==> config.mk <==
export PLATFORM = ihp-sg13g2
export DESIGN_NAME = lcd_hex_fmt
export DESIGN_NICKNAME = d
export VERILOG_FILES = /design/src/rtl/lcd_hex_fmt.sv
export SDC_FILE = /design/constraint.sdc
export NUM_CORES = 1
export LEC_CHECK = 0
export BUFFER_PORTS_ARGS = -buffer_cell sg13g2_buf_2
export CAP_MARGIN = 20
export CORE_ASPECT_RATIO = 1.25
export CORE_UTILIZATION = 43
export DETAILED_ROUTE_END_ITERATION = 6
export PLACE_DENSITY = 0.79
export SYNTH_ARGS = -nofsm -noshare
export SYNTH_HDL_FRONTEND = slang
export SYNTH_SLANG_ARGS = --single-unit
==> constraint.sdc <==
create_clock -name I_CLK -period 1.3 [get_ports I_CLK]
set_input_delay 0.13 -clock I_CLK [delete_from_list [all_inputs] [get_ports I_CLK]]
set_output_delay 0.13 -clock I_CLK [all_outputs]
set_load 0.01 [all_outputs]
==> src/rtl/lcd_hex_fmt.sv <==
// lcd_hex_fmt: turns one selected channel of a multi-channel register bus into
// two 16-character ASCII lines and hands them to the LCD bus engine through a
// start/done handshake, with timeout detection.
// Optional build macro LCD_HEX_FMT_AUTO_REFRESH_EN adds a periodic self-start
// that scans the channels in turn.
//
// state | meaning
// ------+-----------------------------------------------------------
// IDLE  | waiting for a start request
// LATCH | capture channel data and index, show index on line 1
// CONV  | write one hex digit per cycle to line 2, MSB first
// KICK  | one-cycle start pulse to the LCD bus engine
// WAIT  | wait for engine completion or timeout
// FIN   | one-cycle done pulse (error pulse if timed out)
module lcd_hex_fmt #(
    parameter int DATA_W      = 32,
    parameter int NCH         = 2,
    parameter int COL         = 0,
    parameter int TIMEOUT     = 65535,
    parameter int REFRESH_CYC = 50000000,
    localparam int CH_W       = (NCH > 1) ? $clog2(NCH) : 1
) (
    input  logic                  I_CLK,
    input  logic                  I_RSTF,
    input  logic                  I_START,
    input  logic [CH_W-1:0]       I_CH_SEL,
    input  logic [NCH*DATA_W-1:0] I_REG_DATA,
    output logic                  O_LCD_START,
    input  logic                  I_LCD_DONE,
    output logic [127:0]          O_LINE1,
    output logic [127:0]          O_LINE2,
    output logic                  O_BUSY,
    output logic                  O_DONE,
    output logic                  O_ERR
);

    localparam int ND    = DATA_W / 4;
    localparam int DIG_W = (ND > 1) ? $clog2(ND) : 1;
    localparam int TO_W  = (TIMEOUT > 1) ? $clog2(TIMEOUT) : 1;

    localparam logic [DIG_W-1:0] DIG_LAST = DIG_W'(ND - 1);
    localparam logic [TO_W-1:0]  TO_LAST  = TO_W'(TIMEOUT - 1);
    localparam logic [31:0]      NCH_U    = NCH;
    localparam logic [127:0]     LINE1_RST = "Register Ch 0   ";
    localparam logic [127:0]     LINE2_RST = {16{8'h20}};

    // Elaboration-time parameter sanity checks.
    if ((DATA_W % 4) != 0 || DATA_W < 4 || DATA_W > 64) begin : g_bad_data_w
        $error("lcd_hex_fmt: DATA_W must be a multiple of 4 in 4..64");
    end
    if (NCH < 1 || NCH > 16) begin : g_bad_nch
        $error("lcd_hex_fmt: NCH must be in 1..16");
    end
    if (COL < 0 || COL + DATA_W / 4 > 16) begin : g_bad_col
        $error("lcd_hex_fmt: hex digits do not fit on line 2");
    end
    if (TIMEOUT < 1) begin : g_bad_timeout
        $error("lcd_hex_fmt: TIMEOUT must be >= 1");
    end
    if (REFRESH_CYC < 1) begin : g_bad_refresh
        $error("lcd_hex_fmt: REFRESH_CYC must be >= 1");
    end

    typedef enum logic [2:0] {
        S_IDLE  = 3'd0,
        S_LATCH = 3'd1,
        S_CONV  = 3'd2,
        S_KICK  = 3'd3,
        S_WAIT  = 3'd4,
        S_FIN   = 3'd5
    } state_t;

    state_t              state;
    logic [DATA_W-1:0]   shadow;
    logic [CH_W-1:0]     chan_q;
    logic [DIG_W-1:0]    dig_q;
    logic [TO_W-1:0]     to_cnt;

    logic [CH_W-1:0]     sel_ok;
    logic [CH_W-1:0]     next_ch;
    logic [CH_W-1:0]     lat_ch;
    logic [3:0]          nib;
    logic                start_req;

    function automatic logic [7:0] hex_ascii(input logic [3:0] n);
        return (n < 4'd10) ? (8'h30 + {4'h0, n}) : (8'h37 + {4'h0, n});
    endfunction

    // Channel bookkeeping: clamp the external select, compute the scan successor.
    always_comb begin
        sel_ok  = (32'(I_CH_SEL) < NCH_U) ? I_CH_SEL : '0;
        next_ch = (32'(chan_q) >= NCH_U - 32'd1) ? '0 : chan_q + 1'b1;
        nib     = shadow[4*(ND-1-int'(dig_q)) +: 4];
    end

`ifdef LCD_HEX_FMT_AUTO_REFRESH_EN
    localparam logic [31:0] REF_LAST = 32'(REFRESH_CYC - 1);

    logic [31:0] ref_cnt;
    logic        auto_q;
    logic        ref_hit;

    // Self-start request; an external start in the same cycle takes precedence.
    always_comb begin
        ref_hit   = (state == S_IDLE) && (ref_cnt == REF_LAST);
        start_req = I_START | ref_hit;
        lat_ch    = auto_q ? next_ch : sel_ok;
    end

    // Refresh period counter: runs only while idle, holds otherwise.
    always_ff @(posedge I_CLK or negedge I_RSTF) begin
        if (!I_RSTF) begin
            ref_cnt <= '0;
        end else if (state == S_IDLE) begin
            if (I_START || ref_cnt == REF_LAST)
                ref_cnt <= '0;
            else
                ref_cnt <= ref_cnt + 32'd1;
        end
    end

    // Remembers whether the pending operation was self-started.
    always_ff @(posedge I_CLK or negedge I_RSTF) begin
        if (!I_RSTF)
            auto_q <= 1'b0;
        else if (state == S_IDLE && start_req)
            auto_q <= !I_START;
    end
`else
    // Operations start only from the external request.
    always_comb begin
        start_req = I_START;
        lat_ch    = sel_ok;
    end
`endif

    // Main sequencer with registered outputs.
    always_ff @(posedge I_CLK or negedge I_RSTF) begin
        if (!I_RSTF) begin
            state       <= S_IDLE;
            shadow      <= '0;
            chan_q      <= '0;
            dig_q       <= '0;
            to_cnt      <= '0;
            O_LINE1     <= LINE1_RST;
            O_LINE2     <= LINE2_RST;
            O_LCD_START <= 1'b0;
            O_BUSY      <= 1'b0;
            O_DONE      <= 1'b0;
            O_ERR       <= 1'b0;
        end else begin
            O_LCD_START <= 1'b0;
            O_DONE      <= 1'b0;
            O_ERR       <= 1'b0;
            case (state)
                S_IDLE: begin
                    if (start_req) begin
                        state  <= S_LATCH;
                        O_BUSY <= 1'b1;
                    end
                end
                S_LATCH: begin
                    shadow          <= I_REG_DATA[int'(lat_ch)*DATA_W +: DATA_W];
                    chan_q          <= lat_ch;
                    O_LINE1[31:24]  <= hex_ascii(4'(lat_ch));
                    dig_q           <= '0;
                    state           <= S_CONV;
                end
                S_CONV: begin
                    O_LINE2[8*(15-COL-int'(dig_q)) +: 8] <= hex_ascii(nib);
                    dig_q <= dig_q + 1'b1;
                    if (dig_q == DIG_LAST) begin
                        state       <= S_KICK;
                        O_LCD_START <= 1'b1;
                    end
                end
                S_KICK: begin
                    to_cnt <= '0;
                    state  <= S_WAIT;
                end
                S_WAIT: begin
                    if (I_LCD_DONE) begin
                        state  <= S_FIN;
                        O_DONE <= 1'b1;
                    end else if (to_cnt == TO_LAST) begin
                        // O_ERR doubles as the timeout flag; it self-clears after FIN.
                        state  <= S_FIN;
                        O_DONE <= 1'b1;
                        O_ERR  <= 1'b1;
                    end else begin
                        to_cnt <= to_cnt + 1'b1;
                    end
                end
                S_FIN: begin
                    state  <= S_IDLE;
                    O_BUSY <= 1'b0;
                end
                default: begin
                    state  <= S_IDLE;
                    O_BUSY <= 1'b0;
                end
            endcase
        end
    end

endmodule

* Yosys cells after proc, flatten, opt, wreduce, memory -nomap -nowiden
Cells that the tools add are included.
Word-level totals: bits in registers 194, logic and storage cells 62
Operators by class: $add $sub $neg 8, magnitude comparators 1, eq/ne operators 11, shift operators 4, mux-type cells 20, bitwise operators 1, reductions and logical operators 7
Operators with widths (number):
- bitwise mux 128 bit | 1
- variable shift 8 x 33 -> 128 bit (first input constant) | 1
- variable part select 8 x 33 -> 128 bit | 1
- variable part select 64 x 7 -> 32 bit | 1
- negator 8 -> 33 bit | 1
- 2-to-1 mux 16 bit | 2
- case mux 16 bit (2 select lines) | 1
- variable part select 32 x 6 -> 4 bit | 1
- adder 16 x 1 -> 16 bit (second input constant) | 1
- equality test 16 bit (second input constant) | 1
- case mux 3 bit (5 select lines) | 1
- adder 6 x 4 -> 7 bit (first input constant) | 2
- 2-to-1 mux 3 bit | 4
- 2-to-1 mux 1 bit | 8
- != test 2 bit (second input constant) | 4
- adder 6 x 1 -> 7 bit (first input constant) | 1
- 2-to-1 mux 7 bit | 1
- equality test 3 x 2 -> 1 bit (second input constant) | 2
- equality test 3 bit (second input constant) | 2
- case mux 3 bit (2 select lines) | 1
- AND reduction 3 bit | 2
- subtractor 4 x 3 -> 5 bit (first input constant) | 1
- < comparator 4 bit (second input constant) | 1
- nonzero test 2 bit | 2
- 9 further kinds | 9

* Longest topological paths before layout
Gate-level depths: netlist of run 1.
depth in word-level cells 6, depth in mapped cells 10

* Least setup slack after synthesis of run 1
No wires, ideal clock.
path type flip-flop to flip-flop, start reg dig_q[1], end reg O_LINE2[104], arrival 1256 ps, path slack -74 ps, stages on the path, launching flop included 9, clock period less this slack 1374 ps, cells stage by stage dfrbpq_1 buf_8 mux2_1 mux2_1 a221oi_1 a22oi_1 buf_4 xor2_1 mux2_1
On the way: cells in the longest elaborated chain, start to end 6, elaborated cells between the ends (all ways) 11, classes of those cells add/sub: 5; order compare: 1; shift: 3; mux: 2
Ends and longest elaborated chain:
- start, declared | line 76 | logic [DIG_W-1:0] dig_q;
- start signal, assigned | line 171 | dig_q <= dig_q + 1'b1;
- subtractor 3 x 3 -> 4 bit | line 93 | nib = shadow[4*(ND-1-int'(dig_q)) +: 4];
- variable part select 32 x 6 -> 4 bit | line 93
- adder 6 x 4 -> 7 bit or < comparator 4 bit (tied branches) | line 86 | return (n < 4'd10) ? (8'h30 + {4'h0, n}) : (8'h37 + {4'h0, n});
- 2-to-1 mux 7 bit | line 86
- variable part select 8 x 33 -> 128 bit | line 170 | O_LINE2[8*(15-COL-int'(dig_q)) +: 8] <= hex_ascii(nib);
- bitwise mux 128 bit * | line 170
- end signal, assigned by index | line 170
- end, declared | line 31 | output logic [127:0] O_LINE2,
Mark *: on every way between the ends. The rest lies on a longest branch, timed or not. A chain may end at the register's enable or synchronous reset.

* Worst setup path in the final report of run 1
start reg dig_q[0], end reg O_LINE2[124]
The elaborated chain is that of the path after synthesis.

==> metrics, run 1 <==
headroom to the max-slew limit between 80% and 90%; combinational share of power 30.7%; number of nets with antenna violations after detailed routing 0; maximum clock skew at final layout between 0.008 and 0.009 ns; residual overflow from global routing 0; part of the Yosys area used for sequential elements 49.7%; inserted tap cell count 0; fin crit share 107%; DR DRC count 0; maximum buffer depth of the clock tree 3; clock sink total 115; average wire length per cell after detail routing 26.1 µm; violated checks fanout limit, setup timing; setup repair after global routing missed its margin yes; Worst Slack Setup Final -0.0871 ns; maximum number of pins on one net before global-route repair 17; placeable core area about 26000 µm²; share of final-layout standard cells stronger than drive strength 1 22.7%; CP Data Required Time 1.55 ns; root cell of the clock tree sg13g2_buf_8; post-layout utilization of the core 61.1%; Syn-to-layout area delta 38.7%; syn avg cell area 15.0 µm²; footprint of the multi-input gates approximately 3800 µm²; number of core rows 47; number of different library cells in the post-synthesis netlist 32; Yosys Warn Count 1; slew at the pin closest to its max-slew limit 0.268 ns; combined flip-flop and latch cell area 5640 µm²; Setup-failing EPs final between 50 and 60; worst-path maximum fanout 5; part of the total power dissipated in sequential elements 40.6%; Hold Violations, Final 0; final number of max-transition violations 0; DPL Wire Length about 21 mm; number of buffers added by the clock tree synthesis step 49; maxcap violations 0; length of the first detailed-routing pass in iterations 4; horizontal extent of the die approximately 180 µm; vias in the first global route approximately 5.5k; fill cell count 1227; Total Routing Usage GR 8.97%; CP Class flip-flop to flip-flop; outcome complete, but fails checks; nets@finish 1136; Max VDD drop 12.8 mV; antenna violations before repair 0; register bit total from synthesis roughly 120; number of max-fanout violations in the final report 1; die extent in y 217 µm; clock latency at the later pin of the worst-skew pair 0.37 ns; Min Clock Period, post-route 1.39 ns; kind of path behind the tightest hold check primary input to flip-flop; Mapped Cells approximately 760; CP Capture Type flip-flop; number of vias in the routed layout about 5.4k; Vias/cell ~5.0; H-tree levels 5; number of inserted diodes 0; switching share of power 26.2%; TritonCTS clock tree built; P_sw 0.00465 W; power density of the placed cells 1130 nW/µm²; critical path startpoint category flip-flop; Fmax 721 MHz; post-route cell area 15700 µm²; final routed wirelength across all metal layers about 28 mm; total leakage power 768 nW; global-route wire length before repair ~40 mm; arrival time of data at the critical path endpoint 1.63 ns; cell area after synthesis 11300 µm²; effective utilization at floorplan 44.0%; clock network fraction of design power 28.7%; IO Port Bufs 129; number of top-level pins 329; cell area after placement 13100 µm²; Int Pwr 0.0131 W; initial detailed-routing violation count 301; final weighted congestion in routability-driven placement 0.641; Die ar. 39000 µm²; clock transition at the registers of the reported paths 0.02 ns
flip-flops by register name, indices dropped and copies added (netlist names):
name         cells
O_BUSY           1
O_DONE           1
O_ERR            1
O_LCD_START      1
O_LINE1          1
O_LINE2         56
dig_q            3
shadow          32
state            3
to_cnt          16
synth_stat cells, drive strengths merged:
cell type	n	share of area, %
a21o	2	0.22
a21oi	85	6.8
a221oi	2	0.26
a22oi	5	0.48
and2	11	0.88
and3	2	0.22
buf	238	16
dfrbpq	115	50
inv	30	1.5
mux2	36	5.8
mux4	2	0.67
nand2	38	2.5
nand2b	14	1.1
nand3	11	0.88
nand3b	1	0.11
nand4	5	0.48
nor2	61	4.0
nor2b	42	3.4
nor3	6	0.48
nor4	6	0.58
o21ai	32	2.6
tiehi	1	0.064
tielo	1	0.064
xnor2	2	0.26
xor2	9	1.2
metrics by stage:
step / setup TNS, ns / hold slack, ns / worst slack [ns] / std cells / total power (W)
finish: -2.27 / 0.0171 / -0.0871 / 1078 / 0.0177
global placement: -1.51 / 0.270 / -0.0673 / 959 / 0.0115
floorplan: -0.570 / 0.227 / -0.0744 / 954 / 0.00977
CTS: -1.11 / 0.00110 / -0.0604 / 1046 / 0.0172
detailed placement: -3.07 / 0.275 / -0.106 / 962 / 0.0117
global route: -6.66 / 0.0251 / -0.159 / 1078 / 0.0186
repair_timing:
| item | CTS | global route |
|---|---|---|
| endpoints found under the hold margin | 18 | 20 |
| setup endpoints to repair | 56 | 73 |
| setup buffers | 4 | 11 |
| pin swaps | 15 | 18 |
| hold buffers | 18 | 21 |
| resized for setup | 23 | 19 |
path summary, 6_finish.rpt:
check | startpoint | end | slack, ns | depth (start not counted)
worst max-delay path | dig_q[0] | O_LINE2[124] | -0.09 | 9
worst min-delay path | I_REG_DATA[36] | shadow[4] | 0.02 | 3
worst max register to register | dig_q[0] | O_LINE2[124] | -0.09 | 9
worst min register to register | O_LINE2[122] | O_LINE2[122] | 0.28 | 2
max in group asynchronous | I_RSTF | O_LINE1[24] | 0.76 | 3
min in group asynchronous | I_RSTF | O_LINE2[125] | 0.14 | 2
metal layers:
metal	vias to the layer above	track usage (%)	routed length [µm]
Metal5	-	0	0
Metal4	0	0.0569	1210
Metal3	151	13.8	12300
Metal1	2796	-	-
Metal2	2462	23.1	14600
area by class of cell:
type / instances / share of cell area, %
flip-flops and latches: 115 / 35.9
multi-input cells: 372 / 24.2
repair buffers: 300 / 19.6
clock buffers: 49 / 9.56
tie cells: 199 / 9.18
inverters: 30 / 1.08
clock inverters: 13 / 0.450
layout by cell type, fill, tap and decap left out, types with 2 or more instances in the layout:
cell and n:
sg13g2_a21oi_2 8, sg13g2_nor4_1 4, sg13g2_nand4_1 5, sg13g2_nor3_1 6, sg13g2_nor2_2 3, sg13g2_nor2_1 58, sg13g2_a221oi_1 2, sg13g2_a22oi_1 5
sg13g2_buf_16 18, sg13g2_nand2_1 31, sg13g2_inv_1 41, sg13g2_tiehi 54, sg13g2_dfrbpq_2 4, sg13g2_nor2b_1 41, sg13g2_and3_1 2, sg13g2_mux2_1 36
sg13g2_a21oi_1 77, sg13g2_o21ai_1 32, sg13g2_a21o_1 2, sg13g2_buf_1 94, sg13g2_xor2_1 9, sg13g2_tielo 145, sg13g2_and2_1 10, sg13g2_dlygate4sd3_1 39
sg13g2_buf_2 152, sg13g2_xnor2_1 2, sg13g2_nor4_2 2, sg13g2_dfrbpq_1 111, sg13g2_nand3_1 11, sg13g2_nand2b_1 13, sg13g2_nand2_2 7, sg13g2_mux4_1 2
sg13g2_buf_8 45
worst max-delay path, stage by stage (launching register included):
cell and delay (ns):
sg13g2_dfrbpq_2 0.22, sg13g2_mux2_1 0.18, sg13g2_mux2_1 0.12, sg13g2_a221oi_1 0.19, sg13g2_a22oi_1 0.16, sg13g2_buf_2 0.11, sg13g2_buf_8 0.09, sg13g2_buf_8 0.07
sg13g2_nand2b_2 0.04, sg13g2_and2_1 0.09
power by group through the flow:
stage	clock network, W	logic, W	registers (W)
floorplan	0	0.00265	0.00711
global placement	0	0.00435	0.00719
detailed placement	0	0.00450	0.00720
CTS	0.00512	0.00490	0.00721
global route	0.00533	0.00592	0.00732
finish	0.00509	0.00545	0.00720
cells by family after synthesis:
group | Yosys count | synth area share (%)
buffers and inverters | 268 | 17.4
xor gates and xnor gates | 11 | 1.41
DFF | 115 | 49.7
muxes | 38 | 6.43
AOI/OAI and AO/OA | 126 | 10.4
other | 2 | 0.128
and+or+nand+nor | 197 | 14.5
No activity file was read; power rests on OpenSTA's default activity.
==> run 2: changes to the inputs <==
--- a/config.mk
+++ b/config.mk
@@ -7,10 +7,12 @@
 export LEC_CHECK = 0
 export BUFFER_PORTS_ARGS = -buffer_cell sg13g2_buf_2
 export CAP_MARGIN = 20
+export CELL_PAD_IN_SITES_DETAIL_PLACEMENT = 0
+export CELL_PAD_IN_SITES_GLOBAL_PLACEMENT = 2
 export CORE_ASPECT_RATIO = 1.25
-export CORE_UTILIZATION = 43
+export CORE_UTILIZATION = 25
 export DETAILED_ROUTE_END_ITERATION = 6
-export PLACE_DENSITY = 0.79
+export PLACE_DENSITY_LB_ADDON = 0.1
 export SYNTH_ARGS = -nofsm -noshare
 export SYNTH_HDL_FRONTEND = slang
 export SYNTH_SLANG_ARGS = --single-unit
==> metrics, run 2 (synthesized netlist as in run 1, its figures left out) <==
clock network fraction of design power 30.0% (+1.3 points); total leakage power 1920 nW (+150%); Die ar. 61600 µm² (+58%); largest registers ranked by flip-flop count O_LINE2 x56, shadow x32, to_cnt x16; vias in the first global route 5643 (+1.9%); CP Data Required Time 1.54 ns (about the same); Metal3 WL post-DR 13.4 mm (+8.5%); global-route wire length before repair 41.2 mm (+3.8%); P_sw 0.00436 W (-6.4%); part of the total power dissipated in sequential elements 42.3% (+1.7 points); maximum buffer depth of the clock tree 3 (unchanged); worst-path maximum fanout 8 (+3); root cell of the clock tree sg13g2_buf_8; maxcap violations 0 (unchanged); die extent in y 273 µm (+26%); dpl cells 962 (unchanged); clock latency at the later pin of the worst-skew pair 0.37 ns (about the same); Hold Violations, Final 0 (unchanged); maximum number of pins on one net before global-route repair 17 (unchanged); outcome complete, but fails checks; switching share of power 25.7% (-0.55 points); number of max-fanout violations in the final report 1 (unchanged); fin crit share 105% (-1.3 points); summed negative setup slack over all endpoints -2.43 ns (-0.154 ns); power density of the placed cells 1110 nW/µm² (-1.6%); most common cell after layout, fill and taps aside sg13g2_buf_2; slew at the pin closest to its max-slew limit 0.259 ns (-0.00904 ns); violated checks fanout limit, setup timing; CP Capture Type flip-flop; IO Port Bufs 129 (unchanged); number of nets with antenna violations after detailed routing 0 (unchanged); horizontal extent of the die 225 µm (+25%); share of final-layout standard cells stronger than drive strength 1 22.0% (-0.72 points); DR DRC count 0 (unchanged); arrival time of data at the critical path endpoint 1.62 ns (about the same); clock transition at the registers of the reported paths 0.02 ns (about the same); post-layout utilization of the core 34.3% (-27 points); CP Class flip-flop to flip-flop; residual overflow from global routing 0 (unchanged); antenna violations before repair 0 (unchanged); Min Clock Period, post-route 1.37 ns (-0.0165 ns); Syn-to-layout area delta 34.8%; maximum clock skew at final layout 0.00698 ns (-0.00114 ns); number of core rows 62 (+32%); H-tree levels 5 (unchanged); Final Total Pwr 0.0170 W (-4.3%); flip-flop count of the largest register after layout 56 (unchanged); kind of path behind the tightest hold check primary input to asynchronous set/reset pin; number of inserted diodes 0 (unchanged); register ranked first by flip-flop count O_LINE2; initial detailed-routing violation count 147 (-51%); Vias/cell 4.82 (-3.9%); TritonCTS clock tree built; Total Routing Usage GR 5.95% (-3.0 points); final weighted congestion in routability-driven placement 0.609 (-4.9%); Setup-failing EPs final 51 (-7.3%); final number of max-transition violations 0 (unchanged); Fmax 730 MHz (+1.2%); worst reg2reg path depth 8 (-1); Max VDD drop 13.9 mV (+8.5%); DPL Wire Length 23.0 mm (+9.9%); setup repair after global routing missed its margin yes; effective utilization at floorplan 25.5% (-19 points); critical path startpoint category flip-flop; non-filler instance count after layout 1054 (-2.2%); wire length on Metal2 14.6 mm (-0.29%); length of the first detailed-routing pass in iterations 4 (unchanged); number of top-level pins 329 (unchanged); Int Pwr 0.0126 W (-3.6%); combinational share of power 27.7% (-3.0 points); number of vias in the routed layout 5084 (-6.0%); Worst Slack Setup Final -0.0705 ns (+0.0165 ns); headroom to the max-slew limit 89.7% (+0.36 points); final routed wirelength across all metal layers 28.1 mm (-0.23%); number of buffers added by the clock tree synthesis step 49 (unchanged); commonest cells after routing, fill and taps aside 153 x sg13g2_buf_2, 145 x sg13g2_tielo, 113 x sg13g2_dfrbpq_1, 84 x sg13g2_a21oi_1, 83 x sg13g2_buf_1; inserted tap cell count 0 (unchanged); Metal4 wire length 132 µm (-89%); nets@finish 1112 (-2.1%); clock sink total 115 (unchanged); fill cell count 2925 (+140%); average wire length per cell after detail routing 26.7 µm (+2.0%); placeable core area 44500 µm² (+73%)
[run 2: cell types whose count changed in the layout (fill, tap and decap cells not counted), moves of 2 or more]
cell / change
sg13g2_nand2_2: -4
sg13g2_a21oi_2: -7
sg13g2_dlygate4sd3_1: -15
sg13g2_a21oi_1: +7
sg13g2_dfrbpq_2: -2
sg13g2_nand2_1: +4
sg13g2_buf_4: +6
sg13g2_dfrbpq_1: +2
sg13g2_buf_8: -3
sg13g2_buf_1: -11
sg13g2_buf_16: -2
[run 2: worst paths after layout]
kind	start	to	slack (ns)
setup reg to reg	dig_q[1]	O_LINE2[98]	-0.07
hold reg to reg	O_LINE2[126]	O_LINE2[126]	0.29
min in group I_CLK	I_REG_DATA[62]	shadow[30]	0.02
max in group asynchronous	I_RSTF	shadow[12]	0.79
setup / recovery	dig_q[1]	O_LINE2[98]	-0.07
hold / removal	I_RSTF	to_cnt[15]	0.02
[run 2: power groups by stage]
stage | sequential (W) | combinational, W | clock [W]
after detailed placement | 0.00724 | 0.00457 | 0
after global routing | 0.00733 | 0.00526 | 0.00536
after global placement | 0.00726 | 0.00453 | 0
after CTS | 0.00723 | 0.00475 | 0.00516
after floorplan | 0.00711 | 0.00265 | 0
final | 0.00718 | 0.00470 | 0.00509
[run 2: layout make-up]
cell class              count  area, µm²  share of cell area (%)
repair buffers            276       2700                    17.6
inverters                  30        169                    1.10
clock buffers              49       1500                    9.84
clock inverters            13       70.8                   0.463
tie cells                 199       1440                    9.45
multi-input cells         372       3760                    24.6
flip-flops and latches    115       5640                    36.9
[run 2: critical path, cell delays in order (launching register included)]
cell             delay, ns
sg13g2_dfrbpq_2       0.21
sg13g2_mux2_1         0.18
sg13g2_mux2_1         0.12
sg13g2_a221oi_1       0.20
sg13g2_buf_2          0.14
sg13g2_o21ai_1        0.07
sg13g2_o21ai_1        0.15
sg13g2_buf_8          0.12
sg13g2_o21ai_1        0.06
[run 2: what timing repair did]
item                                   CTS  global route
pin swaps                               13             3
gates resized for setup                 10             4
setup endpoints to repair               54            70
endpoints found under the hold margin   20             3
hold buffers                            21             3
setup buffers                            6             1
[run 2: per-layer routing]
| layer | track usage, % | share of wire [%] |
|---|---|---|
| Metal4 | 0 | 0.47 |
| Metal2 | 14.2 | 52 |
| Metal5 | 0 | 0 |
| Metal3 | 10.1 | 48 |
[run 2: metrics by stage]
step	cell area (µm²)	hold WS [ns]	setup slack [ns]
after global placement	13200	0.278	-0.166
after global routing	15300	0.00223	-0.164
final	15300	0.0159	-0.0705
after CTS	15200	0.00100	-0.0545
after floorplan	12800	0.227	-0.0744
after detailed placement	13200	0.279	-0.139
